File: config.mk
export PLATFORM = asap7
export DESIGN_NAME = pic_host_master
export DESIGN_NICKNAME = d
export VERILOG_FILES = /design/src/rtl/pic_host_pkg.sv /design/src/rtl/pic_host_master_timer.sv /design/src/rtl/pic_host_master.sv
export SDC_FILE = /design/constraint.sdc
export NUM_CORES = 1
export LEC_CHECK = 0
export CAP_MARGIN = 20
export CORE_ASPECT_RATIO = 1.2
export CORE_MARGIN = 1
export CORE_UTILIZATION = 35
export CORNER = TC
export CTS_BUF_LIST = BUFx8_ASAP7_75t_R
export CTS_CLUSTER_SIZE = 14
export DETAILED_ROUTE_END_ITERATION = 6
export DONT_BUFFER_PORTS = 1
export GPL_TIMING_DRIVEN = 0
export MAX_ROUTING_LAYER = M5
export PLACE_DENSITY_LB_ADDON = 0.05
export SLEW_MARGIN = 10
export SYNTH_ARGS = -nofsm -noshare
export SYNTH_HDL_FRONTEND = slang
export SYNTH_SLANG_ARGS = --single-unit
File: constraint.sdc
# times in ps, capacitances in fF
create_clock -name clk -period 252 [get_ports clk]
set_input_delay 0 -clock clk [delete_from_list [all_inputs] [get_ports clk]]
set_output_delay 0 -clock clk [all_outputs]
set_load 1 [all_outputs]
File: src/rtl/pic_host_pkg.sv
// Shared types and constants for the 8259 PIC host-side bus master.
package pic_host_pkg;

  localparam int DATA_W_DEF = 8;

  localparam logic A0_CMD  = 1'b0;
  localparam logic A0_DATA = 1'b1;

  // OCW3 codes that select which status register the next read returns
  localparam logic [7:0] OCW3_READ_IRR = 8'h0A;
  localparam logic [7:0] OCW3_READ_ISR = 8'h0B;

  typedef enum logic [2:0] {
    ST_IDLE,
    ST_SETUP,
    ST_STROBE,
    ST_HOLD,
    ST_ACK1,
    ST_ACK_GAP,
    ST_ACK2,
    ST_ACK_DONE
  } state_t;

  function automatic int cnt_width(input int a, input int b);
    int m;
    m = (a > b) ? a : b;
    return $clog2(m + 1);
  endfunction

endpackage

File: src/rtl/pic_host_master_timer.sv
// Loadable down-counter; done is high whenever the count sits at zero.
module pic_strobe_timer #(
  parameter int W = 2
) (
  input  logic         clk,
  input  logic         rst_n,
  input  logic         load,
  input  logic [W-1:0] load_val,
  output logic         done
);

  logic [W-1:0] cnt;

  always_ff @(posedge clk) begin
    if (!rst_n)
      cnt <= '0;
    else if (load)
      cnt <= load_val;
    else if (cnt != '0)
      cnt <= cnt - 1'b1;
  end

  assign done = (cnt == '0);

endmodule

File: src/rtl/pic_host_master.sv
// 8259 PIC host master: CPU read/write bus cycles plus automatic two-pulse
// INTA servicing with vector capture.
//
// state      | meaning
// -----------+-----------------------------------------------
// IDLE       | bus quiet, accepting commands or INT
// SETUP      | cs_n low, a0/db set up, strobes high
// STROBE     | wr_n or rd_n low for STROBE_CYCLES
// HOLD       | strobes released, cs_n low, read result valid
// ACK1       | first INTA pulse
// ACK_GAP    | INTA high between pulses
// ACK2       | second INTA pulse, vector sampled at its end
// ACK_DONE   | vector valid pulse
module pic_host_master
  import pic_host_pkg::*;
#(
  parameter int STROBE_CYCLES = 2,
  parameter int GAP_CYCLES    = 1,
  parameter int DATA_W        = DATA_W_DEF
) (
  input  logic              clk,
  input  logic              rst_n,
  input  logic              cmd_valid,
  output logic              cmd_ready,
  input  logic              cmd_rd,
  input  logic              cmd_a0,
  input  logic [DATA_W-1:0] cmd_wdata,
  output logic              rd_valid,
  output logic [DATA_W-1:0] rd_data,
  input  logic              ack_en,
  input  logic              pic_int,
  output logic              vec_valid,
  output logic [DATA_W-1:0] vec_data,
  output logic              busy,
  output logic              cs_n,
  output logic              wr_n,
  output logic              rd_n,
  output logic              a0,
  output logic              inta_n,
  output logic [DATA_W-1:0] db_out,
  output logic              db_oe,
  input  logic [DATA_W-1:0] db_in
);

  localparam int CNT_W = cnt_width(STROBE_CYCLES, GAP_CYCLES);
  localparam logic [CNT_W-1:0] STROBE_LOAD = CNT_W'(STROBE_CYCLES - 1);
  localparam logic [CNT_W-1:0] GAP_LOAD    = CNT_W'(GAP_CYCLES - 1);

  state_t           state;
  logic             lat_rd;
  logic             ack_req;
  logic             tmr_load;
  logic             tmr_done;
  logic [CNT_W-1:0] tmr_val;

  assign ack_req   = ack_en && pic_int;
  assign cmd_ready = (state == ST_IDLE) && !ack_req;
  assign busy      = (state != ST_IDLE);

  // Timer is loaded on the edge that enters a timed state
  always_comb begin
    tmr_load = 1'b0;
    tmr_val  = STROBE_LOAD;
    case (state)
      ST_IDLE:    tmr_load = ack_req;
      ST_SETUP:   tmr_load = 1'b1;
      ST_ACK1: begin
        tmr_load = tmr_done;
        tmr_val  = GAP_LOAD;
      end
      ST_ACK_GAP: tmr_load = tmr_done;
      default:    tmr_load = 1'b0;
    endcase
  end

  pic_strobe_timer #(.W(CNT_W)) u_timer (
    .clk      (clk),
    .rst_n    (rst_n),
    .load     (tmr_load),
    .load_val (tmr_val),
    .done     (tmr_done)
  );

  always_ff @(posedge clk) begin
    if (!rst_n) begin
      state     <= ST_IDLE;
      lat_rd    <= 1'b0;
      cs_n      <= 1'b1;
      wr_n      <= 1'b1;
      rd_n      <= 1'b1;
      a0        <= A0_CMD;
      inta_n    <= 1'b1;
      db_out    <= '0;
      db_oe     <= 1'b0;
      rd_valid  <= 1'b0;
      rd_data   <= '0;
      vec_valid <= 1'b0;
      vec_data  <= '0;
    end else begin
      rd_valid  <= 1'b0;
      vec_valid <= 1'b0;
      case (state)
        ST_IDLE: begin
          if (ack_req) begin
            state  <= ST_ACK1;
            inta_n <= 1'b0;
          end else if (cmd_valid) begin
            state  <= ST_SETUP;
            lat_rd <= cmd_rd;
            cs_n   <= 1'b0;
            a0     <= cmd_a0;
            db_out <= cmd_wdata;
            db_oe  <= !cmd_rd;
          end
        end
        ST_SETUP: begin
          state <= ST_STROBE;
          wr_n  <= lat_rd;
          rd_n  <= !lat_rd;
        end
        ST_STROBE: begin
          if (tmr_done) begin
            state <= ST_HOLD;
            wr_n  <= 1'b1;
            rd_n  <= 1'b1;
            if (lat_rd) begin
              rd_data  <= db_in;
              rd_valid <= 1'b1;
            end
          end
        end
        ST_HOLD: begin
          state <= ST_IDLE;
          cs_n  <= 1'b1;
          db_oe <= 1'b0;
        end
        ST_ACK1: begin
          if (tmr_done) begin
            state  <= ST_ACK_GAP;
            inta_n <= 1'b1;
          end
        end
        ST_ACK_GAP: begin
          if (tmr_done) begin
            state  <= ST_ACK2;
            inta_n <= 1'b0;
          end
        end
        ST_ACK2: begin
          if (tmr_done) begin
            state     <= ST_ACK_DONE;
            inta_n    <= 1'b1;
            vec_data  <= db_in;
            vec_valid <= 1'b1;
          end
        end
        ST_ACK_DONE: state <= ST_IDLE;
        default:     state <= ST_IDLE;
      endcase
    end
  end

endmodule
File: asap7_excerpts/config.mk
# Excerpt of asap7/config.mk
# A value set with ?= is a default, which the design's own settings replace.
export DONT_USE_CELLS          = *x1p*_ASAP7* *xp*_ASAP7*
export DONT_USE_CELLS          += SDF* ICG*
export MIN_ROUTING_LAYER       ?= M2
export MIN_CLK_ROUTING_LAYER   ?= M4
export MAX_ROUTING_LAYER       ?= M7
File: asap7_excerpts/tech.lef
# Excerpt of asap7/lef/asap7_tech_1x_201209.lef
LAYER M2
  TYPE ROUTING ;
  DIRECTION HORIZONTAL ;
  WIDTH 0.018 ;
  PITCH 0.045 0.036 ;
END M2
LAYER M3
  TYPE ROUTING ;
  DIRECTION VERTICAL ;
  PITCH 0.036 ;
  WIDTH 0.018 ;
END M3
LAYER M4
  TYPE ROUTING ;
  DIRECTION HORIZONTAL ;
  PITCH 0.048 ;
  WIDTH 0.024 ;
END M4
LAYER M5
  TYPE ROUTING ;
  DIRECTION VERTICAL ;
  PITCH 0.048 ;
  WIDTH 0.024 ;
END M5
LAYER M6
  TYPE ROUTING ;
  DIRECTION HORIZONTAL ;
  PITCH 0.064 ;
  WIDTH 0.032 ;
END M6
LAYER M7
  TYPE ROUTING ;
  DIRECTION VERTICAL ;
  PITCH 0.064 ;
  WIDTH 0.032 ;
  TYPE ROUTING ;
  DIRECTION VERTICAL ;
END M7
# Excerpt of asap7/lef/asap7sc7p5t_28_R_1x_220121a.lef
SITE asap7sc7p5t
  CLASS CORE ;
  SIZE 0.054 BY 0.270 ;
END asap7sc7p5t
File: asap7_excerpts/setRC.tcl
# Excerpt of asap7/setRC.tcl
# Resistance in kohm and capacitance in fF, per um of wire. Final timing uses extracted values instead.
set_layer_rc -layer M2 -resistance 4.62311E-02 -capacitance 1.84542E-01
set_layer_rc -layer M3 -resistance 3.63251E-02 -capacitance 1.53955E-01
set_layer_rc -layer M4 -resistance 2.03083E-02 -capacitance 1.89434E-01
set_layer_rc -layer M5 -resistance 1.93005E-02 -capacitance 1.71593E-01
set_layer_rc -layer M6 -resistance 1.18619E-02 -capacitance 1.76146E-01
set_layer_rc -layer M7 -resistance 1.25311E-02 -capacitance 1.47030E-01
set_wire_rc -signal -resistance 3.23151E-02 -capacitance 1.73323E-01
set_wire_rc -clock -resistance 5.13971E-02 -capacitance 1.44549E-01
File: asap7_excerpts/cells.lib
/* Excerpt of the cell library that the flow read, with its values unchanged. Cells: for some kinds
   of gate, the type with the most instances after synthesis of run 1. It also covers part of the
   worst setup path after synthesis of run 1. Some of that path's arcs have their delay table, in
   full. Where several tables fit an arc's edges, the slowest sets its delay; tables that set no
   delay on this path are left out. Units and nominal conditions, the same in each file, are given
   once. Everything else is left out. */
/* asap7/lib/NLDM/asap7sc7p5t_INVBUF_RVT_TT_nldm_220122.lib.gz */
library (asap7sc7p5t_INVBUF_RVT_TT_nldm_211120) {
  delay_model : table_lookup;
  capacitive_load_unit (1,ff);
  leakage_power_unit : "1pW";
  time_unit : "1ps";
  voltage_unit : "1V";
  nom_temperature : 25;
  nom_voltage : 0.7;
  operating_conditions (PVT_0P7V_25C) {
    process : 1;
    temperature : 25;
    voltage : 0.7;
  }
  lu_table_template (delay_template_7x7_x1) {
    variable_1 : input_net_transition;
    variable_2 : total_output_net_capacitance;
  }
  cell (BUFx12f_ASAP7_75t_R) {
    area : 0.26244;
    pin (Y) {
      direction : output;
      function : "A";
      timing () {
        related_pin : "A";
        timing_sense : positive_unate;
        timing_type : combinational;
        cell_fall (delay_template_7x7_x1) {
          index_1 ("5, 10, 20, 40, 80, 160, 320");
          index_2 ("5.76, 11.52, 23.04, 46.08, 92.16, 184.32, 368.64");
          values ( \
            "16.2531, 18.6136, 22.5512, 29.5339, 42.7988, 68.9533, 121.104", \
            "18.1214, 20.4883, 24.4453, 31.4325, 44.7167, 70.8636, 122.995", \
            "21.6225, 23.9807, 27.9103, 34.9016, 48.1752, 74.3416, 126.496", \
            "27.5888, 30.0249, 34.0631, 41.1239, 54.4568, 80.5981, 132.747", \
            "35.7581, 38.3931, 42.6129, 49.87, 63.2443, 89.4197, 141.538", \
            "46.9161, 49.8208, 54.4359, 61.9201, 75.4442, 101.596, 153.748", \
            "62.2664, 65.6266, 70.7808, 78.7848, 92.6449, 118.666, 170.649" \
          );
        }
      }
    }
    pin (A) {
      direction : input;
      capacitance : 2.34288;
      rise_capacitance : 2.34288;
      fall_capacitance : 2.34141;
    }
  }
  cell (INVx1_ASAP7_75t_R) {
    area : 0.04374;
    leakage_power () {
      value : 51.1588;
    }
    pin (Y) {
      direction : output;
      function : "!A";
    }
    pin (A) {
      direction : input;
      capacitance : 0.619928;
      rise_capacitance : 0.619928;
      fall_capacitance : 0.619647;
    }
  }
}
/* asap7/lib/NLDM/asap7sc7p5t_OA_RVT_TT_nldm_211120.lib.gz */
library (asap7sc7p5t_OA_RVT_TT_nldm_211120) {
  lu_table_template (delay_template_7x7_x1) {
    variable_1 : input_net_transition;
    variable_2 : total_output_net_capacitance;
  }
  cell (OA211x2_ASAP7_75t_R) {
    area : 0.11664;
    leakage_power () {
      value : 158.446;
    }
    pin (Y) {
      direction : output;
      function : "(A1 * B * C) + (A2 * B * C)";
      timing () {
        related_pin : "B";
        timing_sense : positive_unate;
        timing_type : combinational;
        when : "(A1 * !A2 * C)";
        cell_rise (delay_template_7x7_x1) {
          index_1 ("5, 10, 20, 40, 80, 160, 320");
          index_2 ("1.44, 2.88, 5.76, 11.52, 23.04, 46.08, 92.16");
          values ( \
            "26.8818, 31.0281, 37.9467, 50.1632, 73.3095, 118.95, 209.947", \
            "28.1596, 32.3016, 39.224, 51.4423, 74.5994, 120.24, 211.237", \
            "30.5514, 34.6914, 41.607, 53.8302, 76.9886, 122.632, 213.629", \
            "35.2752, 39.3389, 46.2939, 58.5393, 81.6918, 127.335, 218.341", \
            "41.9264, 46.1961, 53.2508, 65.6439, 88.9359, 134.556, 225.561", \
            "51.2386, 55.7007, 62.8966, 75.3575, 98.6888, 144.629, 235.633", \
            "61.6495, 66.6284, 74.2375, 86.9493, 110.284, 155.894, 247.075" \
          );
        }
      }
    }
    pin (A1) {
      direction : input;
      capacitance : 0.488092;
      rise_capacitance : 0.483123;
      fall_capacitance : 0.488092;
    }
    pin (A2) {
      direction : input;
      capacitance : 0.516908;
      rise_capacitance : 0.516651;
      fall_capacitance : 0.516908;
    }
    pin (B) {
      direction : input;
      capacitance : 0.393812;
      rise_capacitance : 0.393812;
      fall_capacitance : 0.387549;
    }
    pin (C) {
      direction : input;
      capacitance : 0.404454;
      rise_capacitance : 0.404454;
      fall_capacitance : 0.395856;
    }
  }
}
/* asap7/lib/NLDM/asap7sc7p5t_SEQ_RVT_TT_nldm_220123.lib */
library (asap7sc7p5t_SEQ_RVT_TT_nldm_220123) {
  cell (DFFHQNx1_ASAP7_75t_R) {
    area : 0.2916;
    leakage_power () {
      value : 229.737;
    }
    pin (QN) {
      direction : output;
      function : "IQN";
    }
    pin (CLK) {
      direction : input;
      capacitance : 0.474736;
      rise_capacitance : 0.474467;
      fall_capacitance : 0.474736;
    }
    pin (D) {
      direction : input;
      capacitance : 0.558822;
      rise_capacitance : 0.558822;
      fall_capacitance : 0.555706;
    }
    ff (IQN,IQNN) {
      clocked_on : "CLK";
      next_state : "!D";
    }
  }
}
/* asap7/lib/NLDM/asap7sc7p5t_SIMPLE_RVT_TT_nldm_211120.lib.gz */
library (asap7sc7p5t_SIMPLE_RVT_TT_nldm_211120) {
  cell (NAND2x1_ASAP7_75t_R) {
    area : 0.08748;
    leakage_power () {
      value : 91.2355;
    }
    pin (Y) {
      direction : output;
      function : "(!A) + (!B)";
    }
    pin (A) {
      direction : input;
      capacitance : 0.990183;
      rise_capacitance : 0.990183;
      fall_capacitance : 0.953971;
    }
    pin (B) {
      direction : input;
      capacitance : 0.990331;
      rise_capacitance : 0.988843;
      fall_capacitance : 0.990331;
    }
  }
}
# Word-level counts from Yosys, hierarchy flattened
# Cells that the tools add are included.
[totals] register_bits=38 in_bits=23 wordCells=82
[op_classes] addsub=1 eq_ne=16 n_mux=25 bitwise_logic=1 reduce_logical=25
[ops] operator="3-bit one-hot mux with 7 select lines" count=1
[ops] operator="3-bit two-way mux" count=6
[ops] operator="3-bit == test (second input constant)" count=4
[ops] operator="3-bit AND reduction" count=4
[ops] operator="1-bit two-way mux" count=10
[ops] operator="2-bit by 1-bit inequality test with 1-bit output (second input constant)" count=5
[ops] operator="1-bit one-hot mux with 2 select lines" count=4
[ops] operator="2-bit nonzero test" count=4
[ops] operator="3-bit by 2-bit == test with 1-bit output (second input constant)" count=2
[ops] operator="2-bit inequality test (second input constant)" count=3
[ops] operator="1-bit one-hot mux with 3 select lines" count=2
[ops] operator="2-bit AND reduction" count=3
[ops] operator="3-bit nonzero test" count=2
[ops] operator="2-bit OR reduction" count=3
[ops] operator="5-bit AND reduction" count=1
[ops] operator="2-bit two-way mux" count=2
[ops] operator="4-bit AND reduction" count=1
[ops] operator="3-bit by 1-bit == test with 1-bit output (second input constant)" count=1
[ops] operator="1-bit zero test" count=3
[ops] operator="3-bit zero test" count=1
[ops] operator="3-bit inequality test (second input constant)" count=1
[ops] operator="1-bit logical AND" count=2
[ops] operator="2-bit zero test" count=1
[ops] operator="2-bit by 1-bit subtractor with 2-bit output (second input constant)" count=1
[ops] operator="1-bit NOT" count=1

# Longest topological paths before layout
# Gate-level depths: netlist of run 1.
[depth] depth_word=4 depth_mapped=7

# Hierarchy
# From an unflattened synthesis of run 1, not the netlist that was laid out.
[hier_totals] cells_unflattened=194 area_unflattened_um2=25.078
[modules_own_cells] mod="pic_host_master" n_inst=1 cells_each=182 area_per_inst_um2=23.722 seq_area_each_um2=10.498
[modules_own_cells] mod="pic_strobe_timer" n_inst=1 cells_each=12 area_per_inst_um2=1.356 seq_area_each_um2=0.583

# Worst setup path after synthesis of run 1
# No wires, ideal clock.
[synth_timing] path_kind="register to register" from="register state[0]" to="register rd_data[5]" arrival_time_ps=209.6 t_required_ps=231.9 slack_ps=22.3 stages_incl_launch_ff=8 path_buffers=3 period_less_slack_ps=229.7 cell_sequence="DFFHQNx1 > BUFx6f > NAND3x2 > OR4x1 > BUFx6f > BUFx12f > NAND2x1 > OA211x2"
[synth_via] elab_chain_len=2
[synth_lines] element="start, declared" line_no="pic_host_master.sv:49" text="state_t state;"
[synth_lines] element="start signal, assigned" line_no="pic_host_master.sv:86" text="state <= ST_IDLE;"
[synth_lines] element="start signal, assigned" line_no="pic_host_master.sv:105" text="state <= ST_ACK1;"
[synth_lines] element="start signal, assigned" line_no="pic_host_master.sv:108" text="state <= ST_SETUP;"
[synth_lines] element="3-bit by 2-bit == test with 1-bit output" line_no="pic_host_master.sv:102" text="case (state)"
[synth_lines] element="3-bit AND reduction (no line)"
[synth_lines] element="end signal, assigned" line_no="pic_host_master.sv:127" text="rd_data <= db_in;"
[synth_lines] element="end, declared" line_no="pic_host_master.sv:29" text="output logic [DATA_W-1:0] rd_data,"
# No other way between the ends.
# A chain may end at the register's enable or synchronous reset.

# Final worst setup path of run 1
[layout_timing] from="register state[0]" to="register rd_data[4]"
# Same word-level chain as after synthesis.

# The excerpt's cells in the synthesized netlist of run 1
[synth_cell_usage] cell="INVx1" count=41 total_area_um2=1.793
[synth_cell_usage] cell="DFFHQNx1" count=38 total_area_um2=11.081
[synth_cell_usage] cell="NAND2x1" count=30 total_area_um2=2.624
[synth_cell_usage] cell="OA211x2" count=28 total_area_um2=3.266
[synth_cell_usage] cell="BUFx12f" count=1 total_area_um2=0.262
[synth_cell_usage] cell="types not in the excerpt (20)" count=54 total_area_um2=5.570
[synth_cell_usage] cell="total" count=192 total_area_um2=24.596

# Worst setup path after synthesis of run 1, arc by arc
# No wires, ideal clock.
[synth_path_start] path_kind="register to register" launch_clk_at_ps=0.0
[synth_path_arcs] cell="DFFHQNx1" arc="CLK->QN" edge_in_out="rise->rise" in_slew_ps=0.0 fanout=1 load_cap_fF=1.20 cell_delay_ps=48.4 out_arrival_ps=48.4
[synth_path_arcs] cell="BUFx6f" arc="A->Y" edge_in_out="rise->rise" in_slew_ps=22.5 fanout=10 load_cap_fF=9.29 cell_delay_ps=25.4 out_arrival_ps=73.8
[synth_path_arcs] cell="NAND3x2" arc="B->Y" edge_in_out="rise->fall" in_slew_ps=18.1 fanout=4 load_cap_fF=2.26 cell_delay_ps=13.0 out_arrival_ps=86.7
[synth_path_arcs] cell="OR4x1" arc="D->Y" edge_in_out="fall->fall" in_slew_ps=21.7 fanout=1 load_cap_fF=1.20 cell_delay_ps=42.6 out_arrival_ps=129.3
[synth_path_arcs] cell="BUFx6f" arc="A->Y" edge_in_out="fall->fall" in_slew_ps=17.7 fanout=8 load_cap_fF=9.27 cell_delay_ps=24.9 out_arrival_ps=154.3
[synth_path_arcs] cell="BUFx12f" arc="A->Y" edge_in_out="fall->fall" in_slew_ps=15.3 fanout=10 load_cap_fF=6.14 cell_delay_ps=20.1 out_arrival_ps=174.4
[synth_path_arcs] cell="NAND2x1" arc="B->Y" edge_in_out="fall->rise" in_slew_ps=8.9 fanout=1 load_cap_fF=0.39 cell_delay_ps=8.4 out_arrival_ps=182.8
[synth_path_arcs] cell="OA211x2" arc="B->Y" edge_in_out="rise->rise" in_slew_ps=14.8 fanout=1 load_cap_fF=0.56 cell_delay_ps=26.8 out_arrival_ps=209.6
[synth_path_end] arrival_time_ps=209.6 t_required_ps=231.9 slack_ps=22.3

==> results by group, run 1 <==
Status
  • Status: complete, but fails checks
  • Failing checks: hold timing

Drt
  • DRC Markers: 0
  • Router iterations before antenna repair: 4
  • Vias/cell: 5.64
  • Detail Route M4 WL: 40 µm
  • DR vias: 1794
  • Iteration-0 DRC Markers: 42
  • Wire per inst: 1.61 µm
  • Routed WL: 511 µm
  • M3 routed WL: 246 µm
  • Antenna Nets Post-Route: 0
  • Routed length on M2: 189 µm

Worst hold path
  • Min-delay worst type: in2reg

Clocking
  • CTS buffer count: 5
  • Max clock buf depth: 2
  • Root Buffer Master: BUFx8
  • Clk Latency, worst-skew pair: 48 ps
  • CTS tree: done
  • H-tree depth: 2
  • CTS sink count: 38
  • Clock transition at the registers of the reported paths: 18 ps

Layout
  • Layout Nets: 274
  • Final instance area: 31.5 µm²
  • Synth-to-Final Area Change: 28.2%
  • N_diodes: 0
  • Layout cell share with drive strength beyond 1: 0.464

Synth
  • Yosys reg bits: 38
  • Synth top area cells: DFFHQNx1 45%, OA211x2 13%, NAND2x1 11%
  • Leading area contributor after synthesis: DFFHQNx1
  • YS warnings: 1
  • Cell with the most instances after synthesis: INVx1
  • Syn Nets: 215
  • Main synth FF type: DFFHQNx1
  • Synthesized area: 24.6 µm²
  • Synth top cells by count: 41 x INVx1, 38 x DFFHQNx1, 30 x NAND2x1, 28 x OA211x2
  • Distinct cells, synth: 25
  • Async SR Flop Fraction: 0
  • Cells after Synth: 192
  • Seq/Total Area, Yosys: 0.451
  • Area share of the largest cell type after synthesis: 0.451
  • Mean Syn Cell Area: 0.128 µm²

Die
  • Die height: 11.2 µm
  • FP Rows: 33
  • Chip width: 9.65 µm
  • Core Region: 67.8 µm²
  • I/O Pins: 57
  • Full die area: 108 µm²
  • Starting Density: 0.363

Timing
  • Final TNS setup: 0 ps
  • Final Hold Fails: 3
  • Worst Skew: 2.12 ps
  • Worst-Margin Slew: 63.2 ps
  • Tcrit/Tclk final: 0.973
  • Post-layout min period: 245 ps
  • RSZ-0062 raised after global routing: no
  • Final Max Tran Viols: 0
  • Slew margin rel.: 0.803
  • Max Fclk: 4.08 GHz
  • Endpoints failing setup: 0
  • Worst hold slack: -0.707 ps

Critical path
  • Maximum fanout along the worst path: 10
  • Crit path required time: 296 ps
  • Most frequent CP cell: BUFx6f
  • Worst setup path category: reg2reg
  • CP Launch Type: register
  • WP data arrival: 289 ps
  • CP bufs+invs: 4
  • CP endpoint kind: register
  • CP max stage cell: DFFHQNx1
  • Slowest stage delay, CP: 54 ps
  • CP delay by family, top: buffers and inverters
  • Cell chain of the critical path: BUFx6f > NAND3x2 > OR4x1 > BUFx6f > BUFx12f > OA211x2 > BUFx2

Placement
  • Port bufs: 0
  • Dpl hpwl: 358 µm
  • GP Congestion: 0.570
  • Placed Area: 26.5 µm²

Pwr
  • Register share of total power: 0.467
  • Combinational Power Share: 0.209
  • Power share of the clock group: 0.324
  • Peak VDD IR: 3590 µV
  • Pwr dens: 14400 nW/µm²
  • Int Power: 0.335 mW
  • Switching Fraction: 0.263
  • Switching power: 0.119 mW
  • LEAKAGE: 28.5 nW

Flow run
  • # Max-Cap Violations: 0

Global route
  • First-pass GRT wire length: 823 µm
  • Largest net degree at the start of global routing: 13
  • Gr ovfl total: 0
  • Vias in the first global route: 1803
  • GRT Resource Usage Total: 0.0801
[cells by family after synthesis]
group	Yosys count	share of synthesized area
buf+inv	54	0.130
flops	38	0.451
simple gates	54	0.202
compound gates	46	0.217
[per-layer routing]
layer  vias up  part of all wire  track usage
M2         928              0.37        0.118
M4          36             0.078       0.0254
M3          93              0.48        0.125
M1         737                 -            -
M5           0             0.067       0.0316
M7           -                 0            -
M6           0                 0            -
[flip-flops by register name, summed over array words and instances (netlist names)]
register and count:
a0 1, cs_n 1, db_oe 1, db_out 8, inta_n 1, lat_rd 1, rd_data 8, rd_n 1
rd_valid 1, state 3, u_timer.cnt 2, vec_data 8, vec_valid 1, wr_n 1
[through the flow]
stage	worst slack (ps)	util	power [mW]	hold slack, ps	std cells
6_report	6.87	0.465	0.454	-0.707	318
5_1_grt	0.726	0.465	0.468	0.262	318
3_5_place_dp	7.82	0.391	0.298	13.6	258
2_1_floorplan	22.3	-	0.289	12.3	192
4_1_cts	7.32	0.461	0.456	0.0192	315
3_3_place_gp	10.3	0.391	0.298	13.0	258
[cell type report]
class / count / area [µm²]
Buffer: 12 / 1.36
Clock buffer: 6 / 1.05
Clock inverter: 2 / 0.146
Fill cell: 368 / 36.3
Inverter: 42 / 1.87
Multi-Input combinational cell: 100 / 10.3
Sequential cell: 38 / 11.1
Tap cell: 66 / 1.92
Timing Repair Buffer: 52 / 3.79
[final timing paths]
kind	slack, ps	startpoint	depth (start not counted)	end
hold / removal	-0.7	cmd_wdata[1]	3	db_out[1]
setup / recovery	7	state[0]	7	rd_data[4]
setup reg to reg	7	state[0]	7	rd_data[4]
hold reg to reg	71	inta_n	2	inta_n
[timing repair]
item,in CTS,in global routing
endpoints found under the hold margin,37,3
setup endpoints to repair,0,3
hold buffers,49,3
setup buffers,0,0
resized for setup,0,1
[power groups by stage]
stage | Sequential [mW] | Clock [mW] | Combinational [mW]
after global routing | 0.213 | 0.155 | 0.101
final | 0.212 | 0.147 | 0.0950
after detailed placement | 0.218 | 0 | 0.0806
after global placement | 0.218 | 0 | 0.0802
after CTS | 0.212 | 0.149 | 0.0947
after floorplan | 0.217 | 0 | 0.0726
[placed cells by master (no fill, tap or decap)]
cell      Yosys  final
AND2x2        7      7
AND3x1        5      5
AO21x1        3      3
AO221x1       3      3
AO22x1        1      1
AO32x1        1      1
AOI211x1      1      1
AOI21x1       1      1
BUFx12f       1      1
BUFx2         6     57
BUFx3         1      2
BUFx4f        1      1
BUFx6f        3      3
BUFx8         0      6
DFFHQNx1     38     38
INVx1        41     41
INVx2         0      1
INVx3         1      1
INVx4         0      1
NAND2x1      30     30
NAND3x2       1      1
NOR2x1        4      4
OA211x2      28     28
OA21x2        7      7
OAI21x1       1      1
OR3x1         5      5
OR4x1         1      1
OR4x2         1      1
[tightest hold or removal path, delay by kind of cell]
family                 cells  cell delay (ps)
AOI/OAI and AO/OA          1               30
buffers and inverters      2               32
Note: power is estimated with default switching activity, not from simulation.
==> run 2, diff against run 1 <==
==> constraint.sdc (replaced) <==
# times in ps, capacitances in fF
create_clock -name clk -period 252 [get_ports clk]
set_input_delay 37.8 -clock clk [delete_from_list [all_inputs] [get_ports clk]]
set_output_delay 37.8 -clock clk [all_outputs]
set_load 1 [all_outputs]
==> run 2 against run 1 <==
Against the previous run: critical path depth fell by 4; critical endpoint is now cmd_ready; power fell by 3.3%; core utilization fell by 5.5 points; the run now ends clean; clock skew barely moved; largest power group unchanged; sequential cell count did not move; die area did not move; highest routed layer unchanged; non-clock buffer count fell by 51.
==> results by group, run 2 (synthesis results as in run 1) <==
Status
  • Status: finished, final reports clean

Die
  • Full die area: 108 µm² (unchanged)
  • Starting Density: 0.363 (unchanged)
  • Chip width: 9.65 µm (unchanged)
  • FP Rows: 33 (unchanged)
  • I/O Pins: 57 (unchanged)
  • Core Region: 67.8 µm² (unchanged)
  • Die height: 11.2 µm (unchanged)

Placement
  • Placed cells: 258 (unchanged)
  • Port bufs: 0 (unchanged)
  • Placed Area: 26.5 µm² (unchanged)
  • Pre-CTS WS: 7.82 ps (unchanged)
  • Dpl hpwl: 358 µm (unchanged)
  • GP Congestion: 0.570 (unchanged)

Clocking
  • Clock transition at the registers of the reported paths: 16 ps (-2 ps)
  • Clk Latency, worst-skew pair: 47 ps (about the same)
  • CTS tree: done
  • CTS buffer count: 5 (unchanged)
  • Root Buffer Master: BUFx8
  • H-tree depth: 2 (unchanged)
  • Postcts setup bufs: 0 (unchanged)
  • Max clock buf depth: 2 (unchanged)
  • CTS sink count: 38 (unchanged)

Timing
  • Worst Skew: 2.07 ps (-0.0480 ps)
  • Final worst setup slack: 8.84 ps (+1.97 ps)
  • Final Hold Fails: 0 (-3)
  • Final Max Tran Viols: 0 (unchanged)
  • Max Fclk: 4.11 GHz (+0.81%)
  • Worst-Margin Slew: 63.5 ps (+0.310 ps)
  • Worst hold slack: 5.05 ps (+5.76 ps)
  • Final TNS setup: 0 ps (unchanged)
  • RSZ-0062 raised after global routing: no
  • Slew margin rel.: 0.802 (-0.000970)
  • Post-layout min period: 243 ps (-1.97 ps)
  • Tcrit/Tclk final: 0.965 (-0.00780)
  • Endpoints failing setup: 0 (unchanged)

Pwr
  • Pwr dens: 15800 nW/µm² (+9.6%)
  • Int Power: 0.324 mW (-3.1%)
  • Register share of total power: 0.483 (+0.016)
  • Combinational Power Share: 0.183 (-0.026)
  • Power share of the clock group: 0.334 (+0.010)
  • Total power: 0.439 mW (-3.3%)
  • LEAKAGE: 24.6 nW (-14%)
  • Switching power: 0.114 mW (-4.0%)
  • Peak VDD IR: 3560 µV (-1.0%)
  • Switching Fraction: 0.261 (-0.00197)

Critical path
  • Maximum fanout along the worst path: 10 (unchanged)
  • Cell chain of the critical path: BUFx3 > AND3x1 > AND2x2
  • Worst setup path category: reg2out
  • Crit path required time: 214 ps (-82 ps)
  • FF-to-FF Start: state[2]
  • CP Launch Type: register
  • Worst R2R End: db_out[6]
  • Reg2Reg Setup Slack: 12 ps (+5 ps)
  • Slowest stage delay, CP: 68 ps (+13 ps)
  • WP data arrival: 205 ps (-84 ps)
  • Worst-case reg-to-reg path depth: 5 (-2)
  • CP bufs+invs: 1 (-3)
  • CP endpoint kind: output port
  • CP max stage cell: DFFHQNx1
  • CP delay by family, top: flip-flops

Drt
  • Antenna Nets Post-Route: 0 (unchanged)
  • DR vias: 1585 (-12%)
  • DRC Markers: 0 (unchanged)
  • Wire per inst: 1.79 µm (+11%)
  • Routed WL: 477 µm (-6.7%)
  • Vias/cell: 5.94 (+5.2%)
  • Iteration-0 DRC Markers: 49 (+17%)
  • Router iterations before antenna repair: 4 (unchanged)

Worst hold path
  • Hold Crit Depth: 1 (-2)
  • Hold endpoint: db_out[5]
  • Hold Path Origin: cmd_wdata[5]
  • Min-delay worst type: in2reg

Global route
  • First-pass GRT wire length: 745 µm (-9.5%)
  • Vias in the first global route: 1569 (-13%)
  • GRT Resource Usage Total: 0.0740 (-0.00609)
  • Gr ovfl total: 0 (unchanged)
  • Largest net degree at the start of global routing: 13 (unchanged)

Layout
  • Layout cell share with drive strength beyond 1: 0.328 (-0.136)
  • Synth-to-Final Area Change: 13.0%
  • N_diodes: 0 (unchanged)
  • Layout Nets: 223 (-19%)
  • Most frequent cells in the layout: 41 x INVx1, 38 x DFFHQNx1, 30 x NAND2x1, 28 x OA211x2
  • Final Util: 0.410 (-0.0548)
  • Final instance area: 27.8 µm² (-12%)
  • Layout filler cell count: 337 (-8.4%)
  • Commonest non-fill, non-tap cell in the layout: INVx1
  • Biggest regs: db_out (8), rd_data (8), vec_data (8)
  • Post-route insts no fill: 267 (-16%)

Flow run
  • # Max-Cap Violations: 0 (unchanged)
-- run 2: cell type report --
| type | count | area, µm² | share of cell area |
|---|---|---|---|
| flip-flops and latches | 38 | 11.1 | 0.399 |
| multi-input cells | 100 | 10.3 | 0.371 |
| well taps | 66 | 1.92 | 0.0692 |
| inverters | 42 | 1.87 | 0.0671 |
| plain buffers | 12 | 1.36 | 0.0488 |
| clock buffers | 6 | 1.05 | 0.0378 |
| clock inverters | 2 | 0.146 | 0.00524 |
| repair buffers | 1 | 0.0729 | 0.00262 |
-- run 2: how the worst max path moves through the flow --
stage	startpoint	to	slack, ps	depth (start not counted)
finish	state[2]	cmd_ready	9	3
global route	state[2]	cmd_ready	1	3
CTS	state[2]	cmd_ready	0.4	3
detailed placement	state[2]	db_out[7]	8	5
global placement	state[2]	db_out[5]	10	5
floorplan	state[0]	rd_data[5]	22	7
-- run 2: repair_timing --
item / in CTS / in global routing
setup endpoints to repair: 0 / 1
hold endpoints to repair: 1 / 0
gates resized for setup: 0 / 1
hold buffers: 1 / 0
-- run 2: worst reg2reg max path: cells and delay by family (launching register included) --
kind / cells / stage delay, ps
simple gates: 3 / 101
flops: 1 / 68
buf+inv: 1 / 34
compound gates: 1 / 27
-- run 2: power groups by stage --
stage	clock network [mW]	logic, mW	registers (mW)
detailed placement	0	0.0806	0.218
CTS	0.149	0.0812	0.212
finish	0.147	0.0803	0.212
global route	0.154	0.0856	0.213
global placement	0	0.0802	0.218
floorplan	0	0.0726	0.217
-- run 2: routing by layer --
layer  track usage  wire length, µm  vias up
M1               -                -      635
M2           0.114              170      812
M3           0.102              210      102
M4          0.0274               51       36
M5          0.0383               45        0
M6               -                0        0
M7               -                0        -
==> run 3, diff against run 2 <==
--- a/config.mk
+++ b/config.mk
@@ -8,13 +8,13 @@
 export CAP_MARGIN = 20
 export CORE_ASPECT_RATIO = 1.2
 export CORE_MARGIN = 1
-export CORE_UTILIZATION = 35
+export CORE_UTILIZATION = 38
 export CORNER = TC
 export CTS_BUF_LIST = BUFx8_ASAP7_75t_R
 export CTS_CLUSTER_SIZE = 14
 export DETAILED_ROUTE_END_ITERATION = 6
 export DONT_BUFFER_PORTS = 1
-export GPL_TIMING_DRIVEN = 0
+export GPL_TIMING_DRIVEN = 1
 export MAX_ROUTING_LAYER = M5
 export PLACE_DENSITY_LB_ADDON = 0.05
 export SLEW_MARGIN = 10
==> run 3 against run 2 <==
Against the previous run: register-to-register slack improved by 6 ps; fmax increased by 0.54%; power decreased by 1.8%; final area decreased by 2.8%; die area decreased by 6.4%; cell count decreased by 2.6%.
==> results by group, run 3 (synthesis results as in run 1) <==
Layout
  • Reg area: 11.1 µm² (+0.13%)
  • Layout cell share with drive strength beyond 1: 0.311 (-0.0171)
  • N_diodes: 0 (unchanged)
  • Synth-to-Final Area Change: 9.90%
  • Most frequent cells in the layout: 42 x INVx1, 37 x DFFHQNx1, 30 x NAND2x1, 28 x OA211x2
  • Layout Nets: 218 (-2.2%)
  • Commonest non-fill, non-tap cell in the layout: INVx1
  • Biggest regs: db_out (8), rd_data (8), vec_data (8)
  • Layout filler cell count: 312 (-7.4%)
  • Area of the multi-input gates: 10.3 µm² (unchanged)

Critical path
  • Critical path launch point: state[0]
  • Reg2Reg Setup Slack: 17 ps (+6 ps)
  • Worst setup path category: reg2out
  • FF-to-FF Start: state[0]
  • WP data arrival: 204 ps (about the same)
  • Maximum fanout along the worst path: 6 (-4)
  • CP Launch Type: register
  • CP endpoint kind: output port
  • Crit path required time: 214 ps (about the same)

Timing
  • Slew margin rel.: 0.705 (-0.0963)
  • RSZ-0062 raised after global routing: no
  • Final TNS setup: 0 ps (unchanged)
  • Final Max Tran Viols: 0 (unchanged)
  • Worst-Margin Slew: 94.3 ps (+30.8 ps)
  • Post-layout min period: 242 ps (-1.32 ps)
  • Endpoints failing setup: 0 (unchanged)
  • Tcrit/Tclk final: 0.960 (-0.00522)
  • Worst Skew: 2.23 ps (+0.164 ps)
  • Final Hold Fails: 0 (unchanged)
  • Max Fclk: 4.13 GHz (+0.54%)

Die
  • I/O Pins: 57 (unchanged)
  • FP Rows: 32 (-3.0%)
  • Starting Density: 0.390 (+0.0279)
  • Full die area: 101 µm² (-6.4%)
  • Core Region: 63.0 µm² (-7.2%)
  • Die height: 10.8 µm (-3.3%)
  • Chip width: 9.34 µm (-3.2%)

Placement
  • Dpl hpwl: 326 µm (-9.1%)
  • GP Congestion: 0.547 (-4.1%)
  • Port bufs: 0 (unchanged)

Drt
  • Wire per inst: 1.71 µm (-4.2%)
  • Antenna Nets Post-Route: 0 (unchanged)
  • DRC Markers: 0 (unchanged)
  • Vias/cell: 6.19 (+4.3%)
  • Iteration-0 DRC Markers: 19 (-61%)
  • Routed WL: 445 µm (-6.7%)
  • M3 routed WL: 181 µm (-14%)
  • DR vias: 1610 (+1.6%)
  • Routed length on M2: 172 µm (+1.2%)
  • Router iterations before antenna repair: 2 (-2)
  • Detail Route M4 WL: 47 µm (-7.8%)

Pwr
  • Total power: 0.431 mW (-1.8%)
  • LEAKAGE: 23.0 nW (-6.3%)
  • Peak VDD IR: 3100 µV (-13%)
  • Pwr dens: 16000 nW/µm² (+1.0%)

Clocking
  • CTS sink count: 38 (unchanged)
  • Root Buffer Master: BUFx8
  • CTS buffer count: 5 (unchanged)
  • H-tree depth: 2 (unchanged)
  • Max clock buf depth: 2 (unchanged)
  • CTS tree: done
  • Clock transition at the registers of the reported paths: 15 ps (about the same)
  • Postcts setup bufs: 0 (unchanged)
  • Clk Latency, worst-skew pair: 47 ps (about the same)

Status
  • Status: finished, final reports clean

Global route
  • Gr ovfl total: 0 (unchanged)
  • Vias in the first global route: 1516 (-3.4%)
  • Largest net degree at the start of global routing: 31 (+18)
  • First-pass GRT wire length: 703 µm (-5.6%)
  • GRT Resource Usage Total: 0.0723 (-0.00168)

Worst hold path
  • Min-delay worst type: in2reg
  • Hold Path Origin: rst_n

Flow run
  • # Max-Cap Violations: 0 (unchanged)
run 3: critical path, stage by stage (launching register included):
cell	delay [ps]
DFFHQNx2	75
BUFx3	31
AND3x1	27
AND2x2	22
run 3: report_power, final:
| part | switching, mW | internal (mW) | total [mW] |
|---|---|---|---|
| Sequential | 0.0119 | 0.202 | 0.214 |
| Clock | 0.0592 | 0.0824 | 0.142 |
| Combinational | 0.0377 | 0.0382 | 0.0759 |
run 3: layer usage:
layer  GRT usage  part of all wire  vias up
M7             -                 0        -
M6             -                 0        0
M5        0.0377             0.097        0
M4        0.0275              0.11       38
M3        0.0961              0.41      115
M2         0.115              0.39      832
M1             -                 -      625
run 3: area by class of cell:
type / count / area share
clock buffer: 6 / 0.0388
inverter: 42 / 0.0690
sequential: 38 / 0.410
clock inverter: 2 / 0.00378
timing repair buffer: 8 / 0.0275
multi-input combinational: 100 / 0.381
tap: 64 / 0.0690
run 3: worst paths after layout:
kind | to | cells after the start
worst max-delay path | cmd_ready | 3
worst min register to register | inta_n | 1
worst max register to register | db_out[5] | 4
worst min-delay path | inta_n | 2
run 3: what timing repair did:
item                                   4_1_cts  5_1_grt
resized for setup                            1        0
setup endpoints to repair                    1        0
endpoints found under the hold margin        3        0
hold buffers                                 1        0
run 3: stage by stage:
step                utilization  cells  hold slack [ps]  cell area (µm²)  worst slack (ps)
floorplan                     -    192             50.1             24.6              22.3
global placement          0.409    251             44.3             25.8              9.60
detailed placement        0.409    251             44.3             25.8              5.28
CTS                       0.429    260             1.42             27.0              9.48
global route              0.429    260             2.99             27.0              3.63
finish                    0.429    260             4.76             27.0              10.2
